**src/rtl/sb_color_pkg.sv**
```systemverilog
// Shared constants for the colour sensor controller: colour codes, filter
// indices with their s2/s3 encodings, and the scan FSM states.
package sb_color_pkg;

    localparam logic [2:0] COLOR_RED   = 3'b100;
    localparam logic [2:0] COLOR_GREEN = 3'b010;
    localparam logic [2:0] COLOR_BLUE  = 3'b001;
    localparam logic [2:0] COLOR_WHITE = 3'b111;
    localparam logic [2:0] COLOR_NONE  = 3'b000;

    localparam logic [1:0] F_CLEAR = 2'd0;
    localparam logic [1:0] F_RED   = 2'd1;
    localparam logic [1:0] F_GREEN = 2'd2;
    localparam logic [1:0] F_BLUE  = 2'd3;

    localparam logic [1:0] SEL_CLEAR = 2'b10;
    localparam logic [1:0] SEL_RED   = 2'b00;
    localparam logic [1:0] SEL_GREEN = 2'b11;
    localparam logic [1:0] SEL_BLUE  = 2'b01;

    typedef enum logic [2:0] {
        ST_IDLE,
        ST_SETTLE,
        ST_GATE,
        ST_CLASSIFY,
        ST_UPDATE
    } state_e;

    // {s2, s3} for a filter index
    function automatic logic [1:0] filter_sel(input logic [1:0] f);
        case (f)
            F_RED:   filter_sel = SEL_RED;
            F_GREEN: filter_sel = SEL_GREEN;
            F_BLUE:  filter_sel = SEL_BLUE;
            default: filter_sel = SEL_CLEAR;
        endcase
    endfunction

endpackage

```
**src/rtl/sb_edge_counter.sv**
```systemverilog
// Synchronises the asynchronous sensor output, detects rising edges and
// counts them with saturation while enabled.
module sb_edge_counter #(
    parameter int CNT_W = 16
) (
    input  logic             clk_i,
    input  logic             rst_i,
    input  logic             clr_i,
    input  logic             en_i,
    input  logic             sig_async_i,
    output logic [CNT_W-1:0] cnt_o,
    output logic [CNT_W-1:0] cnt_nxt_o
);

    // [0],[1] synchroniser stages, [2] previous synchronised value
    logic [2:0]       sync_q;
    logic [CNT_W-1:0] cnt_q, cnt_d;
    logic             rise;

    assign rise = sync_q[1] & ~sync_q[2];

    always_comb begin
        cnt_d = cnt_q;
        if (en_i && rise && (cnt_q != {CNT_W{1'b1}}))
            cnt_d = cnt_q + 1'b1;
    end

    always_ff @(posedge clk_i) begin
        if (rst_i) begin
            sync_q <= '0;
            cnt_q  <= '0;
        end else begin
            sync_q <= {sync_q[1:0], sig_async_i};
            cnt_q  <= clr_i ? '0 : cnt_d;
        end
    end

    assign cnt_o     = cnt_q;
    assign cnt_nxt_o = cnt_d;

endmodule

```
**src/rtl/sb_color_sensor_ctrl.sv**
```systemverilog
// TCS3200-style colour sensor controller: scans CLEAR/RED/GREEN/BLUE, classifies.
// Optional SB_COLOR_HYST_EN: publish only after HYST_N consecutive equal classes.
module sb_color_sensor_ctrl
    import sb_color_pkg::*;
#(
    parameter int SETTLE_CYC = 5000000,
    parameter int GATE_CYC   = 1000000,
    parameter int CNT_W      = 16,
    parameter int WHITE_TH   = 12000,
    parameter int BLACK_TH   = 300,
    parameter int CONTINUOUS = 1,
    parameter int HYST_N     = 3
) (
    input  logic             clk_i,
    input  logic             rst_i,
    input  logic             start_i,
    input  logic             ip_signal_i,
    output logic             s2_o,
    output logic             s3_o,
    output logic [2:0]       color_o,
    output logic             color_vld_o,
    output logic [CNT_W-1:0] c_cnt_o,
    output logic [CNT_W-1:0] r_cnt_o,
    output logic [CNT_W-1:0] g_cnt_o,
    output logic [CNT_W-1:0] b_cnt_o,
    output logic             busy_o
);

    localparam int MAXC = (SETTLE_CYC > GATE_CYC) ? SETTLE_CYC : GATE_CYC;
    localparam int TW   = $clog2(MAXC + 1);
    localparam logic [TW-1:0] SET_LAST  = TW'(SETTLE_CYC - 1);
    localparam logic [TW-1:0] GATE_LAST = TW'(GATE_CYC - 1);

    state_e           state_q, state_d;
    logic [TW-1:0]    timer_q, timer_d;
    logic [1:0]       filter_q, filter_d;
    logic             busy_q, busy_d, vld_q, vld_d;
    logic [2:0]       color_q, color_d, cls;
    logic [CNT_W-1:0] c_q, c_d, r_q, r_d, g_q, g_d, b_q, b_d;
    logic [CNT_W-1:0] cnt_nxt, cnt_unused;
    logic             cnt_clr, cnt_en, early_exit, accept;

    sb_edge_counter #(.CNT_W(CNT_W)) u_cnt (
        .clk_i      (clk_i),
        .rst_i      (rst_i),
        .clr_i      (cnt_clr),
        .en_i       (cnt_en),
        .sig_async_i(ip_signal_i),
        .cnt_o      (cnt_unused),
        .cnt_nxt_o  (cnt_nxt)
    );

    // Decided on the last CLEAR gate cycle, so use the value being latched
    assign early_exit = (32'(cnt_nxt) >= WHITE_TH) || (32'(cnt_nxt) < BLACK_TH);

    always_comb begin
        if (32'(c_q) >= WHITE_TH)            cls = COLOR_WHITE;
        else if (32'(c_q) < BLACK_TH)        cls = COLOR_NONE;
        else if (r_q >= g_q && r_q >= b_q)   cls = COLOR_RED;
        else if (g_q >= b_q)                 cls = COLOR_GREEN;
        else                                 cls = COLOR_BLUE;
    end

`ifdef SB_COLOR_HYST_EN
    localparam int HW = $clog2(HYST_N + 1);
    logic [2:0]    cand_q, cand_d;
    logic [HW-1:0] run_q, run_d;

    always_comb begin
        cand_d = cand_q;
        run_d  = run_q;
        accept = 1'b0;
        if (state_q == ST_CLASSIFY) begin
            if (cls == cand_q) begin
                if (run_q != HW'(HYST_N)) run_d = run_q + 1'b1;
            end else begin
                cand_d = cls;
                run_d  = HW'(1);
            end
            accept = (run_d == HW'(HYST_N));
        end
    end

    always_ff @(posedge clk_i) begin
        if (rst_i) begin
            cand_q <= COLOR_NONE;
            run_q  <= '0;
        end else begin
            cand_q <= cand_d;
            run_q  <= run_d;
        end
    end
`else
    logic hyst_unused;
    assign hyst_unused = (HYST_N != 0);
    assign accept      = 1'b1;
`endif

    always_comb begin
        state_d  = state_q;
        timer_d  = timer_q;
        filter_d = filter_q;
        busy_d   = busy_q;
        color_d  = color_q;
        vld_d    = 1'b0;
        c_d = c_q; r_d = r_q; g_d = g_q; b_d = b_q;
        cnt_clr  = 1'b0;
        cnt_en   = 1'b0;
        case (state_q)
            ST_IDLE: begin
                if ((CONTINUOUS != 0) || start_i) begin
                    state_d  = ST_SETTLE;
                    timer_d  = '0;
                    filter_d = F_CLEAR;
                    busy_d   = 1'b1;
                end
            end
            ST_SETTLE: begin
                timer_d = timer_q + 1'b1;
                if (timer_q == SET_LAST) begin
                    state_d = ST_GATE;
                    timer_d = '0;
                    cnt_clr = 1'b1;
                end
            end
            ST_GATE: begin
                cnt_en  = 1'b1;
                timer_d = timer_q + 1'b1;
                if (timer_q == GATE_LAST) begin
                    timer_d = '0;
                    case (filter_q)
                        F_CLEAR: c_d = cnt_nxt;
                        F_RED:   r_d = cnt_nxt;
                        F_GREEN: g_d = cnt_nxt;
                        default: b_d = cnt_nxt;
                    endcase
                    if (filter_q == F_CLEAR && early_exit) begin
                        state_d = ST_CLASSIFY;
                    end else if (filter_q == F_BLUE) begin
                        state_d  = ST_CLASSIFY;
                        filter_d = F_CLEAR;
                    end else begin
                        state_d  = ST_SETTLE;
                        filter_d = filter_q + 2'd1;
                    end
                end
            end
            ST_CLASSIFY: begin
                // Outputs land together in UPDATE
                state_d  = ST_UPDATE;
                busy_d   = 1'b0;
                filter_d = F_CLEAR;
                if (accept) begin
                    color_d = cls;
                    vld_d   = 1'b1;
                end
            end
            default: state_d = ST_IDLE;
        endcase
    end

    always_ff @(posedge clk_i) begin
        if (rst_i) begin
            state_q  <= ST_IDLE;
            timer_q  <= '0;
            filter_q <= F_CLEAR;
            busy_q   <= 1'b0;
            vld_q    <= 1'b0;
            color_q  <= COLOR_NONE;
            c_q <= '0; r_q <= '0; g_q <= '0; b_q <= '0;
        end else begin
            state_q  <= state_d;
            timer_q  <= timer_d;
            filter_q <= filter_d;
            busy_q   <= busy_d;
            vld_q    <= vld_d;
            color_q  <= color_d;
            c_q <= c_d; r_q <= r_d; g_q <= g_d; b_q <= b_d;
        end
    end

    assign {s2_o, s3_o} = filter_sel(filter_q);
    assign color_o      = color_q;
    assign color_vld_o  = vld_q;
    assign busy_o       = busy_q;
    assign c_cnt_o      = c_q;
    assign r_cnt_o      = r_q;
    assign g_cnt_o      = g_q;
    assign b_cnt_o      = b_q;

endmodule

```
**config.mk**
```make
export PLATFORM = ihp-sg13g2
export DESIGN_NAME = sb_color_sensor_ctrl
export DESIGN_NICKNAME = d
export VERILOG_FILES = /design/src/rtl/sb_color_pkg.sv /design/src/rtl/sb_edge_counter.sv /design/src/rtl/sb_color_sensor_ctrl.sv
export SDC_FILE = /design/constraint.sdc
export NUM_CORES = 1
export LEC_CHECK = 0
export BUFFER_PORTS_ARGS = -buffer_cell sg13g2_buf_4
export CAP_MARGIN = 10
export CORE_AREA = 18 18 140 203
export DETAILED_ROUTE_END_ITERATION = 10
export DIE_AREA = 0 0 158 221
export PLACE_DENSITY = 0.82
export SYNTH_ARGS = -nofsm -noshare
export SYNTH_HDL_FRONTEND = slang
export SYNTH_SLANG_ARGS = --single-unit
```
**constraint.sdc**
```tcl
create_clock -name clk_i -period 3.6 [get_ports clk_i]
set_input_delay 0.36 -clock clk_i [delete_from_list [all_inputs] [get_ports clk_i]]
set_output_delay 0.36 -clock clk_i [all_outputs]
set_load 0.02 [all_outputs]
```
**ihp-sg13g2_excerpts/config.mk**
```make
# From ihp-sg13g2/config.mk (excerpt)
# The design's config.mk overrides what is set with ?=.
export DONT_USE_CELLS += \
sg13g2_lgcp_1 \
sg13g2_sighold \
sg13g2_slgcp_1 \
sg13g2_dfrbp_2
export IO_PLACER_V ?= Metal2
export IO_PLACER_H ?= Metal3
export MIN_ROUTING_LAYER    ?= Metal2
export MAX_ROUTING_LAYER    ?= Metal5
```
**ihp-sg13g2_excerpts/tech.lef**
```lef
# From ihp-sg13g2/lef/sg13g2_tech.lef (excerpt)
LAYER Metal1
  TYPE ROUTING ;
  DIRECTION HORIZONTAL ;
  PITCH 0.42 ;
  WIDTH 0.16 ;
END Metal1
LAYER Metal2
  TYPE ROUTING ;
  DIRECTION VERTICAL ;
  PITCH 0.48 ;
  WIDTH 0.20 ;
END Metal2
LAYER Metal3
  TYPE ROUTING ;
  DIRECTION HORIZONTAL ;
  PITCH 0.42 ;
  WIDTH 0.20 ;
END Metal3
LAYER Metal4
  TYPE ROUTING ;
  DIRECTION VERTICAL ;
  PITCH 0.48 ;
  WIDTH 0.20 ;
END Metal4
LAYER Metal5
  TYPE ROUTING ;
  DIRECTION HORIZONTAL ;
  PITCH 0.42 ;
  WIDTH 0.20 ;
END Metal5
# From ihp-sg13g2/lef/sg13g2_stdcell.lef (excerpt)
SITE CoreSite
  CLASS CORE ;
  SIZE 0.48 BY 3.78 ;
END CoreSite
```
**ihp-sg13g2_excerpts/setRC.tcl**
```tcl
# From ihp-sg13g2/setRC.tcl (excerpt)
# kohm/um and pF/um, for estimates until the routed wires are extracted.
set_layer_rc -layer Metal2 -resistance 2.53519E-03 -capacitance 1.69121E-04
set_layer_rc -layer Metal3 -resistance 1.54329E-03 -capacitance 1.82832E-04
set_layer_rc -layer Metal4 -resistance 6.31424E-04 -capacitance 1.66454E-04
set_layer_rc -layer Metal5 -resistance 6.84051E-04 -capacitance 8.57431E-05
set_wire_rc -signal -resistance 2.07259E-03 -capacitance 1.73072E-04
set_wire_rc -clock -resistance 2.48603E-03 -capacitance 1.44812E-04
```
**ihp-sg13g2_excerpts/cells.lib**
```liberty
/* Parts of the Liberty data used for synthesis and timing (excerpt, values as in the source). It
   holds, for a selection of cell families, the type with the most instances after synthesis (run
   1). Some cells of the worst setup path after synthesis (run 1) are included. Some of that path's
   arcs have their delay table, in full. Other cells, attributes and tables are omitted. */
/* ihp-sg13g2/lib/sg13g2_stdcell_typ_1p20V_25C.lib */
library (sg13g2_stdcell_typ_1p20V_25C) {
  delay_model : table_lookup;
  capacitive_load_unit (1,pf);
  leakage_power_unit : "1pW";
  time_unit : "1ns";
  voltage_unit : "1V";
  nom_temperature : 25;
  nom_voltage : 1.2;
  operating_conditions (sg13g2_stdcell_typ_1p20V_25C) {
    process : 1;
    temperature : 25;
    voltage : 1.2;
  }
  lu_table_template (TIMING_DELAY_7x7ds1) {
    variable_1 : input_net_transition;
    variable_2 : total_output_net_capacitance;
  }
  cell (sg13g2_a21oi_1) {
    area : 9.072;
    cell_leakage_power : 114.477;
    pin (Y) {
      direction : "output";
      function : "!((A1*A2)+B1)";
    }
    pin (A1) {
      direction : "input";
      capacitance : 0.00301392;
    }
    pin (A2) {
      direction : "input";
      capacitance : 0.00304949;
    }
    pin (B1) {
      direction : "input";
      capacitance : 0.00287829;
    }
  }
  cell (sg13g2_dfrbpq_1) {
    area : 48.9888;
    cell_leakage_power : 510.516;
    pin (Q) {
      direction : "output";
      function : "IQ";
    }
    pin (CLK) {
      direction : "input";
      capacitance : 0.00276968;
    }
    pin (D) {
      direction : "input";
      capacitance : 0.00141962;
    }
    pin (RESET_B) {
      direction : "input";
      capacitance : 0.00508666;
    }
    ff (IQ,IQN) {
      clear : "RESET_B'";
      clocked_on : "CLK";
      next_state : "D";
    }
  }
  cell (sg13g2_nand2_1) {
    area : 7.2576;
    cell_leakage_power : 81.2456;
    pin (Y) {
      direction : "output";
      function : "!(A*B)";
    }
    pin (A) {
      direction : "input";
      capacitance : 0.00288593;
    }
    pin (B) {
      direction : "input";
      capacitance : 0.00297812;
    }
  }
  cell (sg13g2_nand3b_1) {
    area : 12.7008;
    pin (Y) {
      direction : "output";
      function : "!(!A_N*B*C)";
      timing () {
        related_pin : "B";
        timing_sense : negative_unate;
        timing_type : combinational;
        cell_fall (TIMING_DELAY_7x7ds1) {
          index_1 ("0.0186, 0.0966, 0.174, 0.3294, 0.6408, 1.263, 2.5074");
          index_2 ("0.001, 0.0234, 0.039, 0.0648, 0.108, 0.18, 0.3");
          values ( \
            "0.0562315, 0.19242, 0.285745, 0.439816, 0.697499, 1.12695, 1.84265", \
            "0.0810279, 0.225939, 0.319727, 0.47418, 0.73225, 1.16213, 1.87851", \
            "0.0980159, 0.25704, 0.352557, 0.507577, 0.765987, 1.19567, 1.91296", \
            "0.121287, 0.31072, 0.413477, 0.572987, 0.832639, 1.26295, 1.97972", \
            "0.153734, 0.397579, 0.516569, 0.692803, 0.964421, 1.39853, 2.11516", \
            "0.200712, 0.527741, 0.677613, 0.888549, 1.195, 1.65775, 2.38904", \
            "0.271947, 0.712413, 0.913553, 1.18291, 1.56147, 2.09513, 2.89043" \
          );
        }
      }
    }
    pin (A_N) {
      direction : "input";
      capacitance : 0.00222256;
    }
    pin (B) {
      direction : "input";
      capacitance : 0.00297309;
    }
    pin (C) {
      direction : "input";
      capacitance : 0.00298984;
    }
  }
  cell (sg13g2_nor2b_1) {
    area : 9.072;
    cell_leakage_power : 130.258;
    pin (Y) {
      direction : "output";
      function : "!(A+!B_N)";
    }
    pin (A) {
      direction : "input";
      capacitance : 0.00292348;
    }
    pin (B_N) {
      direction : "input";
      capacitance : 0.00226593;
    }
  }
  cell (sg13g2_o21ai_1) {
    area : 9.072;
    cell_leakage_power : 126.64;
    pin (Y) {
      direction : "output";
      function : "!((A1+A2)*B1)";
    }
    pin (A1) {
      direction : "input";
      capacitance : 0.00337155;
    }
    pin (A2) {
      direction : "input";
      capacitance : 0.0033406;
    }
    pin (B1) {
      direction : "input";
      capacitance : 0.00320963;
    }
  }
  cell (sg13g2_or2_1) {
    area : 9.072;
    pin (X) {
      direction : "output";
      function : "(A+B)";
      timing () {
        related_pin : "B";
        timing_sense : positive_unate;
        timing_type : combinational;
        cell_fall (TIMING_DELAY_7x7ds1) {
          index_1 ("0.0186, 0.0966, 0.174, 0.3294, 0.6408, 1.263, 2.5074");
          index_2 ("0.001, 0.0234, 0.039, 0.0648, 0.108, 0.18, 0.3");
          values ( \
            "0.0860163, 0.150795, 0.186651, 0.244755, 0.340859, 0.500857, 0.767174", \
            "0.117977, 0.183621, 0.219802, 0.277703, 0.373874, 0.533891, 0.800031", \
            "0.140645, 0.207804, 0.244218, 0.302437, 0.398807, 0.558768, 0.825166", \
            "0.173712, 0.24389, 0.280525, 0.338969, 0.435678, 0.595908, 0.862273", \
            "0.219241, 0.296161, 0.333912, 0.39195, 0.488291, 0.648049, 0.914875", \
            "0.278542, 0.368128, 0.406942, 0.465618, 0.561354, 0.720658, 0.987016", \
            "0.355177, 0.464747, 0.507278, 0.568846, 0.667107, 0.827075, 1.09223" \
          );
        }
      }
    }
    pin (A) {
      direction : "input";
      capacitance : 0.00246875;
    }
    pin (B) {
      direction : "input";
      capacitance : 0.00229712;
    }
  }
}
```
**Cells and area after synthesis (run 1), for the excerpt's cell types**

Instances and area:

| cell | number | area (µm²) |
|---|---|---|
| nand2_1 | 161 | 1168.5 |
| dfrbpq_1 | 116 | 5682.7 |
| a21oi_1 | 99 | 898.1 |
| nor2b_1 | 53 | 480.8 |
| o21ai_1 | 41 | 372.0 |
| or2_1 | 8 | 72.6 |
| nand3b_1 | 4 | 50.8 |
| types not in the excerpt (34) | 336 | 3496.1 |
| all cells | 818 | 12221.6 |

**Slew, load and delay along the worst setup path after synthesis (run 1)**

Ideal clock, no wire load.

- Path type: reg2reg
- Clock arrival at the launching flip-flop: 0.0000 ns

Arcs:

| cell | pins | edges | slew at the input (ns) | fanout | output load (pF) | arc delay (ns) |
|---|---|---|---|---|---|---|
| dfrbpq_1 | CLK->Q | rise->rise | 0.0000 | 1 | 0.0173 | 0.1948 |
| buf_16 | A->X | rise->rise | 0.0798 | 8 | 0.0236 | 0.0900 |
| nand4_1 | A->Y | rise->fall | 0.0228 | 2 | 0.0080 | 0.1144 |
| or2_1 | B->X | fall->fall | 0.1266 | 1 | 0.0036 | 0.1343 |
| buf_4 | A->X | fall->fall | 0.0321 | 4 | 0.0172 | 0.0802 |
| nor4_2 | B->Y | fall->rise | 0.0286 | 1 | 0.0031 | 0.1221 |
| nand3b_1 | B->Y | rise->fall | 0.0971 | 3 | 0.0167 | 0.1828 |
| nor3_2 | C->Y | fall->rise | 0.1673 | 7 | 0.0273 | 0.2136 |
| buf_8 | A->X | rise->rise | 0.2165 | 10 | 0.0593 | 0.1522 |
| nand2_2 | B->Y | rise->fall | 0.0502 | 1 | 0.0060 | 0.0546 |
| a21oi_2 | A2->Y | fall->rise | 0.0566 | 1 | 0.0014 | 0.0656 |

- Arrival time: 1.4048 ns
- Required time: 3.4738 ns
- Path slack: 2.0690 ns

==> results of run 1 <==
==> path summary, 6_finish.rpt <==
path                                      start         endpoint  slack [ns]  cells after the start
worst max-delay path                 timer_q[0]      g_cnt_o[13]        1.63                      9
worst max register to register       timer_q[0]      g_cnt_o[13]        1.63                      9
worst min-delay path                ip_signal_i  u_cnt.sync_q[0]        0.14                      2
worst min register to register  u_cnt.sync_q[0]  u_cnt.sync_q[1]        0.28                      1
==> critical path, stage by stage, from the launching register on <==
cell and delay (ns):
dfrbpq_1 0.25, nand4_1 0.18, or2_1 0.20, nor4_2 0.15
nand3b_1 0.21, nor3_2 0.22, buf_1 0.20, buf_1 0.27
nand2_2 0.11, a21oi_2 0.08
==> kinds of logic after synthesis <==
family	Yosys count	synth area share
other cells	1	0.000594
flops	116	0.465
simple gates	413	0.293
xor+xnor	23	0.0273
mux	1	0.00148
buf+inv	81	0.0606
compound gates	183	0.152
==> layer usage <==
| metal | share of wire | vias up | global-route usage |
|---|---|---|---|
| Metal5 | 0.00020 | - | 0 |
| Metal4 | 0.050 | 2 | 0 |
| Metal1 | - | 3207 | - |
| Metal2 | 0.57 | 2828 | 0.268 |
| Metal3 | 0.38 | 205 | 0.126 |
==> cells in the mapped netlist (2+ instances only) <==
cell type,instances,area [µm²]
buf_8,7,165
and3_1,6,76.2
nand3_1,21,191
nand2_1,161,1170
nor4_1,6,65.3
or2_1,8,72.6
or4_1,2,29.0
nor2_2,2,21.8
a21oi_1,99,898
o21ai_1,41,372
inv_1,34,185
a22oi_1,6,65.1
nor4_2,3,65.3
nand2b_1,35,318
a21oi_2,11,160
nor2b_1,53,481
or3_1,4,50.8
nand2_2,10,109
xnor2_1,17,247
buf_4,5,72.6
xor2_1,6,87.1
nand3b_1,4,50.8
and4_1,2,29.0
and2_1,15,136
buf_1,23,167
dfrbpq_1,116,5680
or4_2,2,32.7
buf_2,10,90.7
nor3_1,15,136
nor3_2,2,32.7
nand4_1,15,163
a221oi_1,16,232
a21o_1,10,127
nor2_1,44,319
==> state kept, by name, summed over array words and instances, names as in the netlist, 16 cells and up <==
signal / flops
g_cnt_o: 16
b_cnt_o: 16
c_cnt_o: 16
timer_q: 23
u_cnt.cnt_o: 16
r_cnt_o: 16
==> layout make-up <==
cell class,count,share of cell area
clock buffers,49,0.0976
clock inverters,12,0.00424
inverters,34,0.0120
multi-input cells,620,0.376
flip-flops and latches,116,0.369
tie cells,116,0.0546
repair buffers,111,0.0867
==> per-stage QoR <==
| stage | total power, mW | hold slack (ns) |
|---|---|---|
| 2_1_floorplan | 1.87 | 0.246 |
| 3_3_place_gp | 1.89 | 0.257 |
| 3_5_place_dp | 1.89 | 0.252 |
| 4_1_cts | 3.73 | 0.132 |
| 5_1_grt | 3.81 | 0.0932 |
| 6_report | 3.73 | 0.139 |
==> where the power goes <==
part	switching [mW]	internal (mW)
clock network	0.518	1.32
registers	0.00820	1.76
logic	0.0794	0.0329
total	0.606	3.12
==> metrics, run 1 <==
status complete, but fails checks; failing checks fanout limit; fin cells 1,058; Metal3 WL 9230 µm; GPL Wtd Cong 0.480; Wirelength per Cell 23.1 µm; Die Wd ~160 µm; Max Cap Viol 0; Distinct cells, synth 41; Tapcell Cnt 0; worst slew pin tran between 0.4 and 0.5 ns; Worst Path Arrival approximately 2.2 ns; Slew HR 0.839; CP Max Fanout 8; Vias roughly 6,200; Die Area around 35,000 µm²; most frequent cells in the layout nand2_1 (161), dfrbpq_1 (116), tiehi (116), a21oi_1 (99), buf_4 (73); Die Height roughly 220 µm; cell area after layout about 15,000 µm²; max-fanout violation count 1; Startpoint Class flip-flop; Post-CTS Hold Buffers 0; initial antenna violation count 0; placed cell areas between 10,000 and 15,000 µm²; static leakage a little over 500 nW; flop and latch count out of synthesis 116; CTS H-tree lvls 5; Total Nets Final between 1,000 and 1,500; Filler cells 1,026; Crit path required time between 3 and 4 ns; # DRC 0; remaining antenna violation count 0; DPL Wire Length ~19,000 µm; CTS root buffer buf_8; Starting Density 0.555; Final Hold Fails 0; Max IR drop VDD 3.06 mV; WL final approximately 24,000 µm; Metal2 WL approximately 14,000 µm; Metal4 Wirelength about 1200 µm; clock latency on the worst-skew pair between 0.3 and 0.4 ns; final period utilization 0.548; cells after synthesis 818; syn_area_per_cell between 10 and 15 µm²; clk_skew approximately 0.017 ns; Layout Area Growth over Synthesis 26.1%; first-pass GRT wire length about 38,000 µm; CP Class flip-flop to flip-flop; Max Slew Vio Count 0; sequential share of the synthesized area 0.465; Reg clk slew, reported paths roughly 0.02 ns; total gr overflow 0; Max Root-Sink Buffers 3; initial DRC count 332; Placeable Area 22,000 µm²; Setup violations, final 0; CTS Buf Count between 40 and 50; CTS resizes 0; pin count of the biggest net entering global routing 17; Post-synth top flop dfrbpq_1; First-pass DRT Iterations 5; min setup slack post-route around 1.6 ns; Vias/cell just under 6; CTS tree built; I/O pin total 75; vias in the first global route 5,914; share of layout cells above drive strength 1 0.147; fmax 0.507 GHz; postcts setup bufs 0; Multi-input gate area slightly below 6000 µm²; commonest non-fill, non-tap cell in the layout nand2_1; dpl cells between 900 and 1,000; Port Buffer Count 73; Core Util, Final 0.699; Synth Warn # 1; clk sinks approximately 120; RSZ-0062 raised after global routing false; dpl ws 1.62 ns; Setup TNS 0 ns; register area approximately 5700 µm²; crit path capture type flip-flop; antenna cells 0; cell area after synthesis ~12,000 µm²; worst hold path type input port to flip-flop; GRT Total Usage 0.0950; pwr dens between 200 and 250 nW/µm²; crit path time final between 1.5 and 2 ns; site row count 48
Power figures use the tool's default switching activity.
==> run 2, diff against run 1 <==
--- a/config.mk
+++ b/config.mk
@@ -5,11 +5,12 @@
 export SDC_FILE = /design/constraint.sdc
 export NUM_CORES = 1
 export LEC_CHECK = 0
+export ABC_AREA = 1
 export BUFFER_PORTS_ARGS = -buffer_cell sg13g2_buf_4
 export CAP_MARGIN = 10
-export CORE_AREA = 18 18 140 203
+export CORE_AREA = 18 18 139 202
 export DETAILED_ROUTE_END_ITERATION = 10
-export DIE_AREA = 0 0 158 221
+export DIE_AREA = 0 0 157 220
 export PLACE_DENSITY = 0.82
 export SYNTH_ARGS = -nofsm -noshare
 export SYNTH_HDL_FRONTEND = slang
==> constraint.sdc (replaced) <==
create_clock -name clk_i -period 1.7 [get_ports clk_i]
set_input_delay 0.17 -clock clk_i [delete_from_list [all_inputs] [get_ports clk_i]]
set_output_delay 0.17 -clock clk_i [all_outputs]
set_load 0.02 [all_outputs]
==> run 2 against run 1 <==
Effect of this change: the flow still finishes with violations (fanout limit); utilization rose by 1.2 points; sequential cell count did not move; cell count up 5.6%; maximum frequency up 16%; synthesized area is 7.3% lower; sequential share of layout area fell by 0.24 points; synthesized cell count fell by 2.7%; clock-buffer cell count did not move; cell area grew 0.94%; largest cell class is now sequential cells; highest routed layer is now Metal4.
==> metrics, run 2 <==
status complete, but fails checks; failing checks fanout limit; Synth Warn # 1 (unchanged); CTS H-tree lvls 5 (unchanged); Filler cells 968 (-5.7%); Slew HR 0.882 (+0.0435); vias in the first global route 5,735 (-3.0%); Post-synth top cells dfrbpq_1 (116), inv_1 (110), nand2_1 (104); Reg clk slew, reported paths 0.02 ns (about the same); Die Height 220 µm (-0.45%); Distinct cells, synth 28 (-32%); # DRC 0 (unchanged); worst slew pin tran 0.296 ns (-0.109 ns); total gr overflow 0 (unchanged); Max Cap Viol 0 (unchanged); Post-synth top flop dfrbpq_1; Total Nets Final 1,111 (+5.6%); site row count 48 (unchanged); RSZ-0062 raised after global routing true; Metal3 WL 9150 µm (-0.89%); flop and latch count out of synthesis 116 (unchanged); Setup violations, final 0 (unchanged); initial DRC count 500 (+51%); Crit path required time 1.94 ns (-1.91 ns); syn_area_per_cell 14.2 µm² (-4.7%); crit path time final 1.70 ns (-0.277 ns); CTS Buf Count 49 (unchanged); GPL Wtd Cong 0.467 (-2.6%); clk_skew 0.00518 ns (-0.0114 ns); initial antenna violation count 0 (unchanged); CTS tree built; I/O pin total 75 (unchanged); Wirelength per Cell 23.0 µm (-0.20%); Vias/cell 5.86 (-0.67%); CP Class flip-flop to flip-flop; Layout Area Growth over Synthesis 37.3%; Max IR drop VDD 14.8 mV (+390%); cells after synthesis 796 (-2.7%); sw frac 0.190 (+0.0271); clk sinks 116 (unchanged); Metal4 Wirelength 1720 µm (+42%); Setup TNS 0 ns (unchanged); grt Metal4 use 0 (unchanged); GR Util Metal3 0.125 (-0.000498); cell area after layout 15,600 µm² (+0.94%); dpl cells 1,033 (+3.6%); Starting Density 0.518 (-0.0364); Sequential Power Share 0.458 (-0.017); most frequent cell after synthesis dfrbpq_1; Die Area 34,500 µm² (-1.1%); Multi-input gate area 4940 µm² (-15%); Worst Path Arrival 1.94 ns (-0.28 ns); CTS root buffer buf_8; largest cells by area after synthesis dfrbpq_1 (50%), a21oi_1 (7.8%), o21ai_1 (7.1%); Max Slew Vio Count 0 (unchanged); First-pass DRT Iterations 4 (-1); DPL Wire Length 18,500 µm (-0.23%); RR Startpoint timer_q[9]; GRT Total Usage 0.100 (+0.00510); antenna cells 0 (unchanged); Metal2 WL 14,800 µm (+6.4%); max-fanout violation count 1 (unchanged); Clock Power Share 0.462 (-0.033); sequential share of the synthesized area 0.502 (+0.0367); max reg flops 23 (unchanged); Placeable Area 21,900 µm² (-0.79%); remaining antenna violation count 0 (unchanged); WL final 25,700 µm (+5.4%); Synth top area share 0.502 (+0.0367); fmax 0.590 GHz (+16%); clock latency on the worst-skew pair 0.36 ns (about the same); GR Util Metal2 0.292 (+0.0240); Die Wd 157 µm (-0.63%); most area-hungry cell type in the Yosys netlist dfrbpq_1; pin count of the biggest net entering global routing 17 (unchanged); Sw Pwr 1.60 mW (+160%); static leakage 510 nW (-1.9%); share of layout cells above drive strength 1 0.171 (+0.0245); Max Root-Sink Buffers 3 (unchanged); Most Crowded Layer GR Metal2; cell area after synthesis 11,300 µm² (-7.3%); Final Hold Fails 0 (unchanged); Startpoint Class flip-flop; final period utilization 0.998 (+0.450); Logic pwr share 0.080 (+0.050); first-pass GRT wire length 39,500 µm (+3.8%); pwr dens 543 nW/µm² (+120%); register area 5700 µm² (+0.29%); fin cells 1,117 (+5.6%); total internal power 6.85 mW (+120%); crit path capture type flip-flop; worst hold path type input port to flip-flop; Tapcell Cnt 0 (unchanged); Largest Register timer_q; Vias 6,546 (+4.9%); Worst Setup SP timer_q[9]; Port Buffer Count 73 (unchanged); placed cell areas 13,600 µm² (-1.4%); most frequent cells in the layout inv_1 (116), tiehi (116), dfrbpq_1 (107), nand2_1 (96), a21oi_1 (95); Core Util, Final 0.711 (+0.0122); CP Max Fanout 4 (-4); HP Start rst_i
run 2: final timing paths:
check / slack (ns) / end / depth (start not counted)
setup / recovery: 0.004 / timer_q[21] / 12
hold / removal: 0.12 / timer_q[8] / 4
setup reg to reg: 0.004 / timer_q[21] / 12
hold reg to reg: 0.26 / u_cnt.sync_q[2] / 2
run 2: cell type report:
cell class / count / area share
timing repair buffer: 172 / 0.121
multi-input combinational: 541 / 0.318
clock inverter: 12 / 0.00420
clock buffer: 49 / 0.0967
tie: 116 / 0.0541
sequential: 116 / 0.366
inverter: 111 / 0.0399
run 2: kinds of logic (layout without fill, tap and decap cells):
family                 after synthesis  in the layout  synth area share
AND/OR/NAND/NOR                    307            307             0.225
XOR/XNOR                            14             14            0.0179
AO/OA/AOI/OAI                      220            220             0.183
other                                1            116          0.000641
flip-flops                         116            116             0.502
buffers and inverters              138            344            0.0718
run 2: worst max-delay path, cell delays in order (launching register included):
cell and delay [ns]:
dfrbpq_1 0.22, inv_1 0.10, nor3_2 0.11, nand4_1 0.16
nor3_2 0.14, nand3_1 0.15, nor3_2 0.13, nand3_1 0.12
nor3_2 0.16, nand2_2 0.08, buf_1 0.08, nand3_1 0.04
a21oi_1 0.08
run 2: what timing repair did:
action	in CTS	in global routing
setup endpoints to repair	1	51
setup buffers	2	20
hold buffers	1	0
resized for setup	1	39
pin swaps	2	25
endpoints found under the hold margin	1	0
run 2: power groups by stage:
stage | Combinational (mW) | Sequential (mW) | Clock, mW
2_1_floorplan | 0.393 | 3.90 | 0
3_3_place_gp | 0.624 | 3.89 | 0
6_report | 0.676 | 3.87 | 3.90
5_1_grt | 0.760 | 3.88 | 4.06
3_5_place_dp | 0.634 | 3.89 | 0
4_1_cts | 0.642 | 3.87 | 3.91
run 2: stage by stage:
| step | power, mW | setup WS [ns] | hold slack [ns] |
|---|---|---|---|
| 6_report | 8.45 | 0.00368 | 0.117 |
| 4_1_cts | 8.42 | 0.00949 | 0.107 |
| 5_1_grt | 8.69 | -0.122 | 0.126 |
| 3_3_place_gp | 4.51 | 0.0433 | 0.260 |
| 2_1_floorplan | 4.29 | 0.0841 | 0.246 |
| 3_5_place_dp | 4.53 | 0.0148 | 0.260 |
run 2: metal layers:
metal   share of wire  vias up
Metal3           0.36      314
Metal2           0.58     2947
Metal4          0.067        0
Metal5              0        -
Metal1              -     3285
